===== config.mk =====
export PLATFORM = ihp-sg13g2
export DESIGN_NAME = vga_layer_scheduler
export DESIGN_NICKNAME = d
export VERILOG_FILES = /design/src/rtl/vga_layer_scheduler_pkg.sv /design/src/rtl/vga_layer_scheduler_tick.sv /design/src/rtl/vga_layer_scheduler.sv
export SDC_FILE = /design/constraint.sdc
export NUM_CORES = 1
export LEC_CHECK = 0
export ABC_AREA = 1
export BUFFER_PORTS_ARGS = -buffer_cell sg13g2_buf_2
export CORE_ASPECT_RATIO = 1.4
export CORE_MARGIN = 17
export CORE_UTILIZATION = 25
export DETAILED_ROUTE_END_ITERATION = 8
export GPL_TIMING_DRIVEN = 1
export SYNTH_ARGS = -nofsm -noshare
export SYNTH_HDL_FRONTEND = slang
export SYNTH_SLANG_ARGS = --single-unit

===== constraint.sdc =====
create_clock -name vga_clk -period 1.6 [get_ports vga_clk]
set_input_delay 0.32 -clock vga_clk [delete_from_list [all_inputs] [get_ports vga_clk]]
set_output_delay 0.32 -clock vga_clk [all_outputs]
set_load 0.01 [all_outputs]

===== src/rtl/vga_layer_scheduler_pkg.sv =====
// Shared encodings for the VGA layer scheduler: layer select codes, overlay FSM
// states and the mode codes mirrored from the VGA parameter header.
package vga_layer_scheduler_pkg;

  typedef enum logic [3:0] {
    LAYER_BLANK   = 4'd0,
    LAYER_BASE    = 4'd1,
    LAYER_NOTES   = 4'd2,
    LAYER_PROCESS = 4'd3,
    LAYER_REC     = 4'd4,
    LAYER_SAVEDEL = 4'd5
  } layer_e;

  typedef enum logic [1:0] {
    OVL_IDLE    = 2'd0,
    OVL_REC     = 2'd1,
    OVL_CONFIRM = 2'd2,
    OVL_HOLD    = 2'd3
  } ovl_state_e;

  // Same values as the VGA parameter header so mode_req passes through untouched.
  localparam logic [7:0] MODE_WELCOME  = 8'd0;
  localparam logic [7:0] MODE_MENU     = 8'd1;
  localparam logic [7:0] MODE_PLAY     = 8'd2;
  localparam logic [7:0] MODE_LEARN    = 8'd3;
  localparam logic [7:0] MODE_GAME     = 8'd4;
  localparam logic [7:0] MODE_SETTINGS = 8'd5;

  localparam logic [9:0] FRAME_CNT_MAX = 10'd1023;

  // Block modes draw falling blocks, the progress bar and the notes keyboard;
  // every other code is a full-screen page.
  function automatic logic is_block_mode(input logic [7:0] mode);
    return (mode == MODE_PLAY) || (mode == MODE_LEARN) || (mode == MODE_GAME);
  endfunction

endpackage


===== src/rtl/vga_layer_scheduler_tick.sv =====
// Frame-start pulse generator and saturating per-state frame counter.
module vga_frame_tick
  import vga_layer_scheduler_pkg::*;
(
  input  logic       vga_clk,
  input  logic       rst_n,
  input  logic [9:0] pos_x,
  input  logic [9:0] pos_y,
  input  logic       clr,
  output logic       frame_start,
  output logic [9:0] cnt
);

  // NOTE: state registers use non-blocking assignments so every flop samples
  // the pre-edge value of its neighbours regardless of statement order.
  always_ff @(posedge vga_clk or negedge rst_n) begin
    if (!rst_n) begin
      frame_start <= 1'b0;
      cnt         <= '0;
    end else begin
      frame_start <= (pos_x == 10'd0) && (pos_y == 10'd0);
      if (clr)
        cnt <= '0;
      else if (frame_start && (cnt != FRAME_CNT_MAX))
        cnt <= cnt + 10'd1;
    end
  end

endmodule


===== src/rtl/vga_layer_scheduler.sv =====
// Frame-synchronous mode commit, REC/popup overlay sequencing and registered
// layer select. Optional VGA_SCHED_BLANK_SWITCH_EN blanks the frame after a mode change.
module vga_layer_scheduler
  import vga_layer_scheduler_pkg::*;
#(
  parameter logic [7:0] BLINK_FRAMES = 8'd30,
  parameter logic [9:0] POPUP_FRAMES = 10'd600,
  parameter logic [7:0] HOLD_FRAMES  = 8'd15,
  parameter logic [9:0] TOP_BAR_Y    = 10'd5,
  parameter logic [9:0] PLAY_Y_MAX   = 10'd384,
  parameter logic [9:0] NOTES_Y_MIN  = 10'd416
) (
  input  logic       vga_clk,
  input  logic       rst_n,
  input  logic [9:0] pos_x,
  input  logic [9:0] pos_y,
  input  logic [7:0] mode_req,
  input  logic       recording,
  input  logic       handling_rec,
  output logic [7:0] mode_frame,
  output logic       frame_start,
  output logic [3:0] layer_sel,
  output logic       rec_visible,
  output logic       popup_visible,
  output logic       popup_timeout
);

  ovl_state_e ovl_q, ovl_d;
  logic [9:0] frame_cnt;
  logic       cnt_clr;
  logic       timeout_d;
  logic       blink_odd;
  logic       block_mode;
  layer_e     layer_d;

  vga_frame_tick u_tick (
    .vga_clk     (vga_clk),
    .rst_n       (rst_n),
    .pos_x       (pos_x),
    .pos_y       (pos_y),
    .clr         (cnt_clr),
    .frame_start (frame_start),
    .cnt         (frame_cnt)
  );

  // NOTE: every variable written here gets a default first, so no path can
  // leave it unassigned and infer a latch.
  always_comb begin
    ovl_d     = ovl_q;
    timeout_d = 1'b0;
    if (frame_start) begin
      case (ovl_q)
        OVL_IDLE:
          if (recording) ovl_d = OVL_REC;
        OVL_REC:
          if (!recording) ovl_d = handling_rec ? OVL_CONFIRM : OVL_IDLE;
        OVL_CONFIRM:
          if (!handling_rec) begin
            ovl_d = OVL_HOLD;
          end else if (frame_cnt == POPUP_FRAMES - 10'd1) begin
            ovl_d     = OVL_HOLD;
            timeout_d = 1'b1;
          end
        OVL_HOLD:
          if (frame_cnt >= {2'b00, HOLD_FRAMES}) ovl_d = OVL_IDLE;
        default: ovl_d = OVL_IDLE;
      endcase
    end
  end

  // The counter restarts on every state change so each state times from zero.
  assign cnt_clr       = (ovl_d != ovl_q);
  assign blink_odd     = ((frame_cnt / {2'b00, BLINK_FRAMES}) & 10'd1) != 10'd0;
  assign rec_visible   = (ovl_q == OVL_REC) && !blink_odd;
  assign popup_visible = (ovl_q == OVL_CONFIRM);
  assign block_mode    = is_block_mode(mode_frame);

`ifdef VGA_SCHED_BLANK_SWITCH_EN
  logic blank_frame;

  always_ff @(posedge vga_clk or negedge rst_n) begin
    if (!rst_n)
      blank_frame <= 1'b0;
    else if (frame_start)
      blank_frame <= (mode_req != mode_frame);
  end
`endif

  always_comb begin
    layer_d = LAYER_BLANK;
    if (block_mode && (pos_y <= TOP_BAR_Y))
      layer_d = LAYER_PROCESS;
    else if (rec_visible)
      layer_d = LAYER_REC;
    else if (popup_visible)
      layer_d = LAYER_SAVEDEL;
    else if (!block_mode || (pos_y <= PLAY_Y_MAX))
      layer_d = LAYER_BASE;
    else if (pos_y >= NOTES_Y_MIN)
      layer_d = LAYER_NOTES;
`ifdef VGA_SCHED_BLANK_SWITCH_EN
    if (blank_frame)
      layer_d = LAYER_BLANK;
`endif
  end

  always_ff @(posedge vga_clk or negedge rst_n) begin
    if (!rst_n) begin
      ovl_q         <= OVL_IDLE;
      popup_timeout <= 1'b0;
      mode_frame    <= MODE_WELCOME;
      layer_sel     <= LAYER_BLANK;
    end else begin
      ovl_q         <= ovl_d;
      popup_timeout <= timeout_d;
      layer_sel     <= layer_d;
      if (frame_start)
        mode_frame <= mode_req;
    end
  end

endmodule


==> flow_metrics.tcl, run 1 <==
set metrics [dict create \
    remaining_drc_errors 0 \
    cts_made_buffers 5 \
    dr.pass1.iters 4 \
    routed_wl_mm 6.66 \
    r2r_end "layer_sel[0]" \
    required_ns 1.28 \
    hold_end "mode_frame[2]" \
    ant_nets 0 \
    fin_crit_sh 1.24 \
    gr-total-overflow 0 \
    end_kind "output port" \
    dpl.hpwl_mm 5.32 \
    worst_pin_slew_ns 0.259 \
    synthDominantCellAreaShare 0.438 \
    num_tap_cells 0 \
    antenna_found_initial 0 \
    syn-instance-count 210 \
    status "complete, but fails checks" \
    rows 32 \
    vdd_ir_drop_max_uv 3520 \
    nets 343 \
    initialDrtViolationCount 95 \
    clk_latency_ns 0.20 \
    grt_use_total 0.0471 \
    multi_input_area_um2 1450 \
    ys_seq_area_frac 0.438 \
    ys_types 25 \
    clock_sinks 25 \
    clk_path_buf_depth 2 \
    mostFrequentLayoutCells "buf_2, buf_1, inv_1" \
    synthesis.nets 242 \
    hold_class "input pin to register" \
    die_w_um 123 \
    netlist_top_cells_area "dfrbpq_1, nand2_1, inv_1" \
    final_common_cell "buf_2" \
    violations "setup timing" \
    port_buffers 46 \
    cts-htree-levels 2 \
    area_growth_pct 35.8 \
    grt_pass1_wl_mm 10.6 \
    finalInstanceArea_um2 3800 \
    rsz0062_at_grt "yes" \
    placed_cell_area_um2 3460 \
    final_cells 312 \
    synth.ff_latch_count 25 \
    startpoint_type "register" \
    synth_flop_cell "dfrbpq_1" \
    p_leak_nw 448 \
    holdPathStages 3 \
    yosys_warnings 1 \
    vias_per_cell 5.43 \
    worst-path-max-fanout 4 \
    hp-start "mode_req[2]" \
    layout.area.seq_um2 1230 \
    antenna_cells 0 \
    period_minus_slack_ns 1.98 \
    clockRootBuffer "buf_4" \
    wl_per_cell_um 21.4 \
    cts_tree "done" \
    n_fill_cell 727 \
    die_height_um 159 \
    hold_ws_ns 0.288 \
    dp.cells 289 \
    utilization 0.354 \
    gp_congestion 0.546 \
    yosys.area.top_type "dfrbpq_1" \
    clkTransAtPathRegs_ns 0.05 \
    pin_count 48 \
    max_freq_mhz 505 \
    dieArea_um2 19600 \
    drv_cap 0 \
    setup_ws_ns -0.381 \
    critPathArrivalTime_ns 1.66 \
    syn_avg_cell_area_um2 13.3 \
    reg2reg_depth 23 \
    fanout_violations 0 \
    layout-drive-gt1-share 0.346 \
    vias 1693 \
    p_per_area_nw_per_um2 299 \
    grt_pass1_vias 1677 \
    r2r_slack_ns -0.15 \
    crit_type "register to output port" \
    coreArea_um2 10700 \
    worst_slew_margin_rel 0.897 \
    skew_ns 0.00677 \
    finalMaxSlewViolations 0 \
    setup_viol 4 \
    grt_max_degree 9 \
    syn-cell-area_um2 2800 \
    rr_startpoint "u_tick.cnt[5]" \
    start_util 0.260 \
    finalHoldViolations 0 \
]
-- registers in the layout (all words and copies together) (netlist names) --
name and flops:
mode_frame 8, ovl_q 2, u_tick.cnt 10, u_tick.frame_start 1, popup_timeout 1, layer_sel 3
-- synthesized netlist by cell type, types with 2 or more instances --
master	instances
a21oi_1	10
a21oi_2	2
a22oi_1	4
buf_1	3
dfrbpq_1	25
inv_1	36
mux2_1	4
nand2_1	30
nand2_2	13
nand2b_1	2
nand3_1	12
nor2_1	20
nor2_2	2
nor2b_1	4
nor2b_2	2
nor3_1	17
nor4_1	7
o21ai_1	10
-- layout make-up --
class,instances,share of cell area
Inverter,36,0.0530
Clock buffer,5,0.0191
Clock inverter,3,0.00430
Sequential cell,25,0.325
Multi-Input combinational cell,145,0.381
Tie cell,1,0.00191
Timing Repair Buffer,97,0.216
-- metal layers --
metal | vias up | wire (um) | global-route usage
Metal1 | 907 | - | -
Metal2 | 742 | 3950 | 0.139
Metal3 | 44 | 2470 | 0.0602
Metal4 | 0 | 249 | 0
Metal5 | - | 0 | 0
-- worst max-delay path by stage --
stage	start	endpoint	slack [ns]	cells after the start
final	u_tick.cnt[5]	rec_visible	-0.38	20
after global routing	u_tick.cnt[5]	rec_visible	-0.52	21
after CTS	u_tick.cnt[7]	rec_visible	-0.37	20
after detailed placement	u_tick.cnt[8]	rec_visible	-0.16	17
after global placement	u_tick.cnt[8]	rec_visible	-0.11	17
after floorplan	u_tick.cnt[8]	rec_visible	-0.08	18
-- cells by family after synthesis --
group / Yosys count / share of synthesized area
AO/OA/AOI/OAI: 26 / 0.0907
XOR/XNOR: 1 / 0.00519
buffers and inverters: 39 / 0.0778
flip-flops: 25 / 0.438
multiplexers: 4 / 0.0259
other: 1 / 0.00259
AND/OR/NAND/NOR: 114 / 0.360
-- repair_timing --
item,4_1_cts,5_1_grt
gates resized for setup,5,30
pin swaps,7,10
setup endpoints to repair,8,14
setup buffers,11,8
hold buffers,0,0
-- critical path: stages, from the launching register on --
cell and delay [ns]:
dfrbpq_2 0.21, nand2_2 0.07, nor2b_2 0.06, nand2_2 0.05, nand2_2 0.05, nand2b_1 0.08
a21oi_1 0.11, nand3_1 0.14, buf_1 0.10, nand2_2 0.04, nand2_2 0.06, a21oi_2 0.07
nand2_2 0.05, nand2_2 0.03, nand2_2 0.05, nand2_2 0.04, nand2_2 0.05, nand2_2 0.03
nand2_2 0.05, inv_1 0.03, buf_2 0.08
-- metrics by stage --
step           setup WS, ns  setup TNS (ns)  power [W]
2_1_floorplan       -0.0798         -0.0798   0.000841
3_3_place_gp         -0.108          -0.108   0.000880
3_5_place_dp         -0.165          -0.232   0.000882
4_1_cts              -0.369           -1.14    0.00114
5_1_grt              -0.518           -1.95    0.00117
6_report             -0.381          -0.814    0.00114
-- where the power goes --
group / internal [W] / switching, W
clock network: 0.000121 / 0.000143
logic: 0.0000263 / 0.0000249
registers: 0.000819 / 0.000000485
total: 0.000967 / 0.000168
Note: power is estimated with default switching activity, not from simulation.
==> run 2: changes to the inputs <==
Settings changed: CORE_UTILIZATION 25 to 48, PLACE_DENSITY set to 0.77.
==> run 2 against run 1 <==
Against the previous run:
- the run still ends with setup timing unresolved
- sequential power hardly changed
- setup slack lost 0.020 ns
- register-to-register slack worse by 0.18 ns
- maximum frequency shrank 1.0%
- clock power decreased by 4%
- utilization grew 36 points
- count of clock-buffer cells in the layout stayed put
- critical path type unchanged
- critical endpoint unchanged
- largest power group unchanged
==> flow_metrics.tcl, run 2 (same netlist as run 1, synthesis figures left out) <==
set metrics [dict create \
    num_tap_cells 0 \
    reg.largest.list "u_tick.cnt: 10 flops, mode_frame: 8 flops, layer_sel: 3 flops" \
    critPathArrivalTime_ns 1.68 \
    pin_count 48 \
    cts-htree-levels 2 \
    fanout_violations 0 \
    skew_ns 0.00156 \
    final_common_cell "buf_2" \
    crit_path_frequent_cell "nand2_2" \
    worstPathCellList "buf_1 > buf_1 > buf_1 > buf_1 > inv_2 > a21oi_2 > nand3_1 > nand2_2 > nand2_2 > a21oi_2 > nand2_2 > nand2_2 > nand2_2 > nand2_2 > nand2_2 > nand2_2 > nand2_2 > inv_2 > buf_8" \
    p_leak_nw 123 \
    internal-power_w 0.000968 \
    max_freq_mhz 500 \
    routed_wl_mm 6.62 \
    hold_class "input pin to register" \
    mostFrequentLayoutCells "buf_2, buf_1, inv_1" \
    coreArea_um2 5550 \
    p_comb_frac 0.046 \
    start_util 0.504 \
    pwr-share-seq 0.728 \
    vias_per_cell 5.32 \
    vdd_ir_drop_max_uv 4680 \
    antenna_found_initial 0 \
    gp_congestion 0.570 \
    setup_ws_ns -0.401 \
    finalMaxSlewViolations 0 \
    crit_type "register to output port" \
    p_per_area_nw_per_um2 286 \
    grt_pass1_wl_mm 10.7 \
    hp-start "mode_req[2]" \
    r2r_end "u_tick.cnt[9]" \
    max_stage_delay_ns 0.21 \
    holdPathStages 3 \
    dp_slack_ns -0.162 \
    clock_sinks 25 \
    end_kind "output port" \
    hold_buffers 0 \
    cts_tree "done" \
    period_minus_slack_ns 2.00 \
    placed_cell_area_um2 3480 \
    vias 1750 \
    port_buffers 46 \
    rr_startpoint "u_tick.cnt[7]" \
    drv_cap 0 \
    wl_per_cell_um 20.1 \
    rows 23 \
    cts_made_buffers 5 \
    slowest_stage "dfrbpq_2" \
    gr-total-overflow 0 \
    clkTransAtPathRegs_ns 0.05 \
    initialDrtViolationCount 112 \
    power_w 0.00113 \
    clk_path_buf_depth 2 \
    critPathBufInv 7 \
    setup_tns_ns -1.29 \
    die_height_um 124 \
    area_growth_pct 40.7 \
    largest_register_ffs 10 \
    finalHoldViolations 0 \
    setup_viol 11 \
    nets 360 \
    dr.pass1.iters 4 \
    remaining_drc_errors 0 \
    grt_use_total 0.0801 \
    rsz0062_at_grt "yes" \
    finalInstanceArea_um2 3940 \
    required_ns 1.28 \
    violations "setup timing" \
    status "complete, but fails checks" \
    worst_pin_slew_ns 0.217 \
    hold_end "mode_frame[2]" \
    startpoint_type "register" \
    top_register "u_tick.cnt" \
    worst-path-max-fanout 4 \
    switching_share 0.141 \
    fin_crit_sh 1.25 \
    p_switching_w 0.000158 \
    grt_max_degree 9 \
    reg2reg_depth 22 \
    grt_pass1_vias 1780 \
    clockRootBuffer "buf_4" \
    r2r_slack_ns -0.33 \
    ant_nets 0 \
    layout-drive-gt1-share 0.331 \
    dieArea_um2 12300 \
    pwr-share-clk 0.226 \
    dpl.hpwl_mm 4.87 \
    die_w_um 98.5 \
    antenna_cells 0 \
    clk_latency_ns 0.19 \
    path_delay_family "simple AND/OR/NAND/NOR gates" \
    worst_slew_margin_rel 0.914 \
]
## run 2: changes by cell type in the layout (fill, tap and decap cells not counted), sizes merged
cell / before / now
buf: 102 / 119
## run 2: layout make-up
cell class	count	area, um2
fill	288	1610
timing repair buffer	114	980
sequential	25	1230
clock inverter	3	16.3
multi-input combinational	145	1420
clock buffer	5	72.6
inverter	36	203
tie	1	7.26
## run 2: worst max-delay path by stage
stage                     slack [ns]     startpoint  depth (start not counted)           to
after CTS                      -0.36  u_tick.cnt[6]                         21  rec_visible
after floorplan                -0.08  u_tick.cnt[8]                         18  rec_visible
after detailed placement       -0.16  u_tick.cnt[6]                         19  rec_visible
final                          -0.40  u_tick.cnt[7]                         19  rec_visible
after global placement         -0.13  u_tick.cnt[6]                         17  rec_visible
after global routing           -0.56  u_tick.cnt[6]                         20  rec_visible
## run 2: power by group through the flow
stage	combinational, W	sequential (W)	clock (W)
after CTS	0.0000515	0.000819	0.000262
after detailed placement	0.0000508	0.000831	0
after floorplan	0.00000989	0.000831	0
final	0.0000518	0.000820	0.000254
after global placement	0.0000495	0.000831	0
after global routing	0.0000568	0.000818	0.000289
## run 2: worst reg2reg max path, stage by stage, from the launching register on
cell and delay (ns):
dfrbpq_2 0.21, buf_1 0.09, nand3_1 0.11, nor2b_2 0.09, buf_2 0.09, buf_2 0.07, buf_2 0.08, buf_8 0.07
buf_8 0.06, buf_2 0.06, buf_2 0.06, buf_2 0.06, buf_2 0.07, buf_1 0.06, buf_1 0.06, buf_1 0.07
buf_1 0.07, buf_1 0.07, buf_1 0.06, buf_1 0.06, buf_1 0.06, nand4_1 0.10, o21ai_1 0.07
## run 2: metal layers
layer   routed length, um  vias to the layer above  part of all wire  track usage
Metal4                387                        0             0.058       0.0113
Metal3               2590                       56              0.39        0.116
Metal2               3640                      751              0.55        0.203
Metal1                  -                      943                 -            -
Metal5                  0                        -                 0            0
## run 2: metrics by stage
stage / hold WS (ns) / std cells / util
5_1_grt: 0.274 / 329 / 0.709
2_1_floorplan: 0.275 / 210 / -
4_1_cts: 0.279 / 331 / 0.698
6_report: 0.288 / 329 / 0.709
3_5_place_dp: 0.297 / 291 / 0.627
3_3_place_gp: 0.297 / 291 / 0.627
## run 2: what timing repair did
item | in CTS | in global routing
setup endpoints to repair | 6 | 14
resized for setup | 16 | 20
pin swaps | 12 | 16
setup buffers | 33 | 5
==> run 3: changes to the inputs <==
Clock period 1.6 ns to 1.8 ns, I/O delays scaled along.
==> run 3 against run 2 <==
Against the previous run:
- the run still ends with setup timing unresolved
- via count is 4.6% lower
- non-clock buffer count fell by 22
- sequential power decreased by 11%
- global-route usage is 0.69 points lower
- clock skew is 0.0048 ns higher
- combinational power decreased by 15%
- critical path depth did not move
- sequential share of layout area is 1.9 points higher
- count of clock-buffer cells in the layout did not move
- total power decreased by 11%
- setup slack better by 0.14 ns
- utilization is 4.0 points lower
- critical path type unchanged
- critical endpoint unchanged
==> flow_metrics.tcl, run 3 (same netlist as run 1, synthesis figures left out) <==
set metrics [dict create \
    wl_per_cell_um 20.4 \
    reg.largest.list "u_tick.cnt: 10 flops, mode_frame: 8 flops, layer_sel: 3 flops" \
    cts_made_buffers 5 \
    antenna_cells 0 \
    clock_sinks 25 \
    clk_latency_ns 0.19 \
    wl_metal3_mm 2.49 \
    wl_metal4_um 235 \
    clkTransAtPathRegs_ns 0.05 \
    dieArea_um2 12300 \
    required_ns 1.44 \
    finalHoldViolations 0 \
    dr.pass1.iters 4 \
    finalMaxSlewViolations 0 \
    final_common_cell "buf_2" \
    worst_pin_slew_ns 0.208 \
    die_w_um 98.5 \
    routed_wl_mm 6.26 \
    start_util 0.504 \
    slowest_stage "dfrbpq_2" \
    max_stage_delay_ns 0.20 \
    hold_buffers 0 \
    n_fill_cell 285 \
    gr-total-overflow 0 \
    cts_tree "done" \
    nets 338 \
    die_height_um 124 \
    max_freq_mhz 485 \
    hold_class "register to register" \
    clk_path_buf_depth 2 \
    violations "setup timing" \
    vias_per_cell 5.44 \
    end_kind "output port" \
    placed_cell_area_um2 3410 \
    mostFrequentLayoutCells "buf_2, buf_1, inv_1" \
    worstPathCellList "nand3_1 > nor2_2 > inv_2 > nand3_1 > nand2_2 > nor2b_2 > nand3_1 > nand2_2 > nand2_2 > buf_1 > nand2_1 > nand3_1 > nor2_1 > nor2b_1 > nand2_1 > a21oi_2 > nand2_2 > inv_2 > buf_8" \
    rsz0062_at_grt "yes" \
    pin_count 48 \
    vias 1669 \
    grt_pass1_wl_mm 10.0 \
    drv_cap 0 \
    skew_ns 0.00640 \
    clockRootBuffer "buf_4" \
    worst_slew_margin_rel 0.917 \
    setup_tns_ns -0.262 \
    num_tap_cells 0 \
    worst-path-max-fanout 4 \
    internal-power_w 0.000859 \
    port_buffers 46 \
    rows 23 \
    cts-htree-levels 2 \
    switching_share 0.139 \
    p_leak_nw 137 \
    critPathArrivalTime_ns 1.70 \
    gp_congestion 0.563 \
    grt_pass1_vias 1677 \
    vdd_ir_drop_max_uv 9780 \
    p_comb_frac 0.044 \
    r2r_slack_ns 0.07 \
    ant_nets 0 \
    fin_crit_sh 1.15 \
    crit_type "register to output port" \
    coreArea_um2 5550 \
    p_switching_w 0.000139 \
    grt_max_degree 9 \
    initialDrtViolationCount 91 \
    status "complete, but fails checks" \
    dpl.hpwl_mm 5.01 \
    setup_viol 1 \
    setup_ws_ns -0.262 \
    metal2Wirelength_mm 3.53 \
    pwr-share-seq 0.730 \
    grt_use_total 0.0733 \
    period_minus_slack_ns 2.06 \
    top_register "u_tick.cnt" \
    largest_register_ffs 10 \
    layout-drive-gt1-share 0.300 \
    fanout_violations 0 \
    remaining_drc_errors 0 \
    area_growth_pct 32.8 \
    antenna_found_initial 0 \
    startpoint_type "register" \
    p_per_area_nw_per_um2 269 \
    pwr-share-clk 0.225 \
    finalInstanceArea_um2 3720 \
]
## run 3: cell count changes in the layout (fill, tap and decap cells not counted), sizes merged
cell and delta:
buf -22
## run 3: metrics by stage
step | cells | setup WS, ns | hold WS [ns] | util | total power (W)
finish | 307 | -0.262 | 0.313 | 0.670 | 0.000998
global route | 307 | -0.428 | 0.320 | 0.670 | 0.00103
CTS | 304 | -0.216 | 0.316 | 0.653 | 0.00100
detailed placement | 283 | -0.0972 | 0.301 | 0.615 | 0.000782
global placement | 283 | -0.0305 | 0.300 | 0.615 | 0.000780
floorplan | 210 | 0.0470 | 0.275 | - | 0.000747
## run 3: critical path, delay by kind of cell, from the launching register on
family,cells,cell delay (ns)
AND/OR/NAND/NOR,14,1.00
buffers and inverters,4,0.23
flip-flops,1,0.20
AO/OA/AOI/OAI,1,0.06
## run 3: power groups by stage
stage	registers (W)	logic (W)	clock network, W
3_3_place_gp	0.000738	0.0000426	0
4_1_cts	0.000729	0.0000441	0.000230
2_1_floorplan	0.000739	0.00000879	0
6_report	0.000729	0.0000442	0.000225
3_5_place_dp	0.000738	0.0000439	0
5_1_grt	0.000727	0.0000487	0.000252
## run 3: path summary, 6_finish.rpt
check,startpoint,endpoint,cells past startpoint
setup reg to reg,u_tick.cnt[9],layer_sel[1],20
max in group asynchronous,rst_n,mode_frame[2],2
min in group asynchronous,rst_n,layer_sel[0],1
hold / removal,mode_frame[7],mode_frame[7],2
hold reg to reg,mode_frame[7],mode_frame[7],2
setup / recovery,u_tick.cnt[9],rec_visible,19
## run 3: routing by layer
layer	vias to the layer above	track usage	part of all wire
Metal4	0	0	0.038
Metal5	-	0	0
Metal2	720	0.198	0.56
Metal1	894	-	-
Metal3	55	0.104	0.40
## run 3: area by class of cell
type	count	area (um2)	area share
Tie cell	1	7.26	0.00195
Clock buffer	5	72.6	0.0195
Clock inverter	3	16.3	0.00439
Inverter	36	201	0.0542
Sequential cell	25	1230	0.332
Timing Repair Buffer	92	789	0.212
Multi-Input combinational cell	145	1400	0.375
## run 3: what timing repair did
item                       CTS  global route
setup endpoints to repair    1             9
resized for setup           10            13
setup buffers               14             5
pin swaps                   13            16
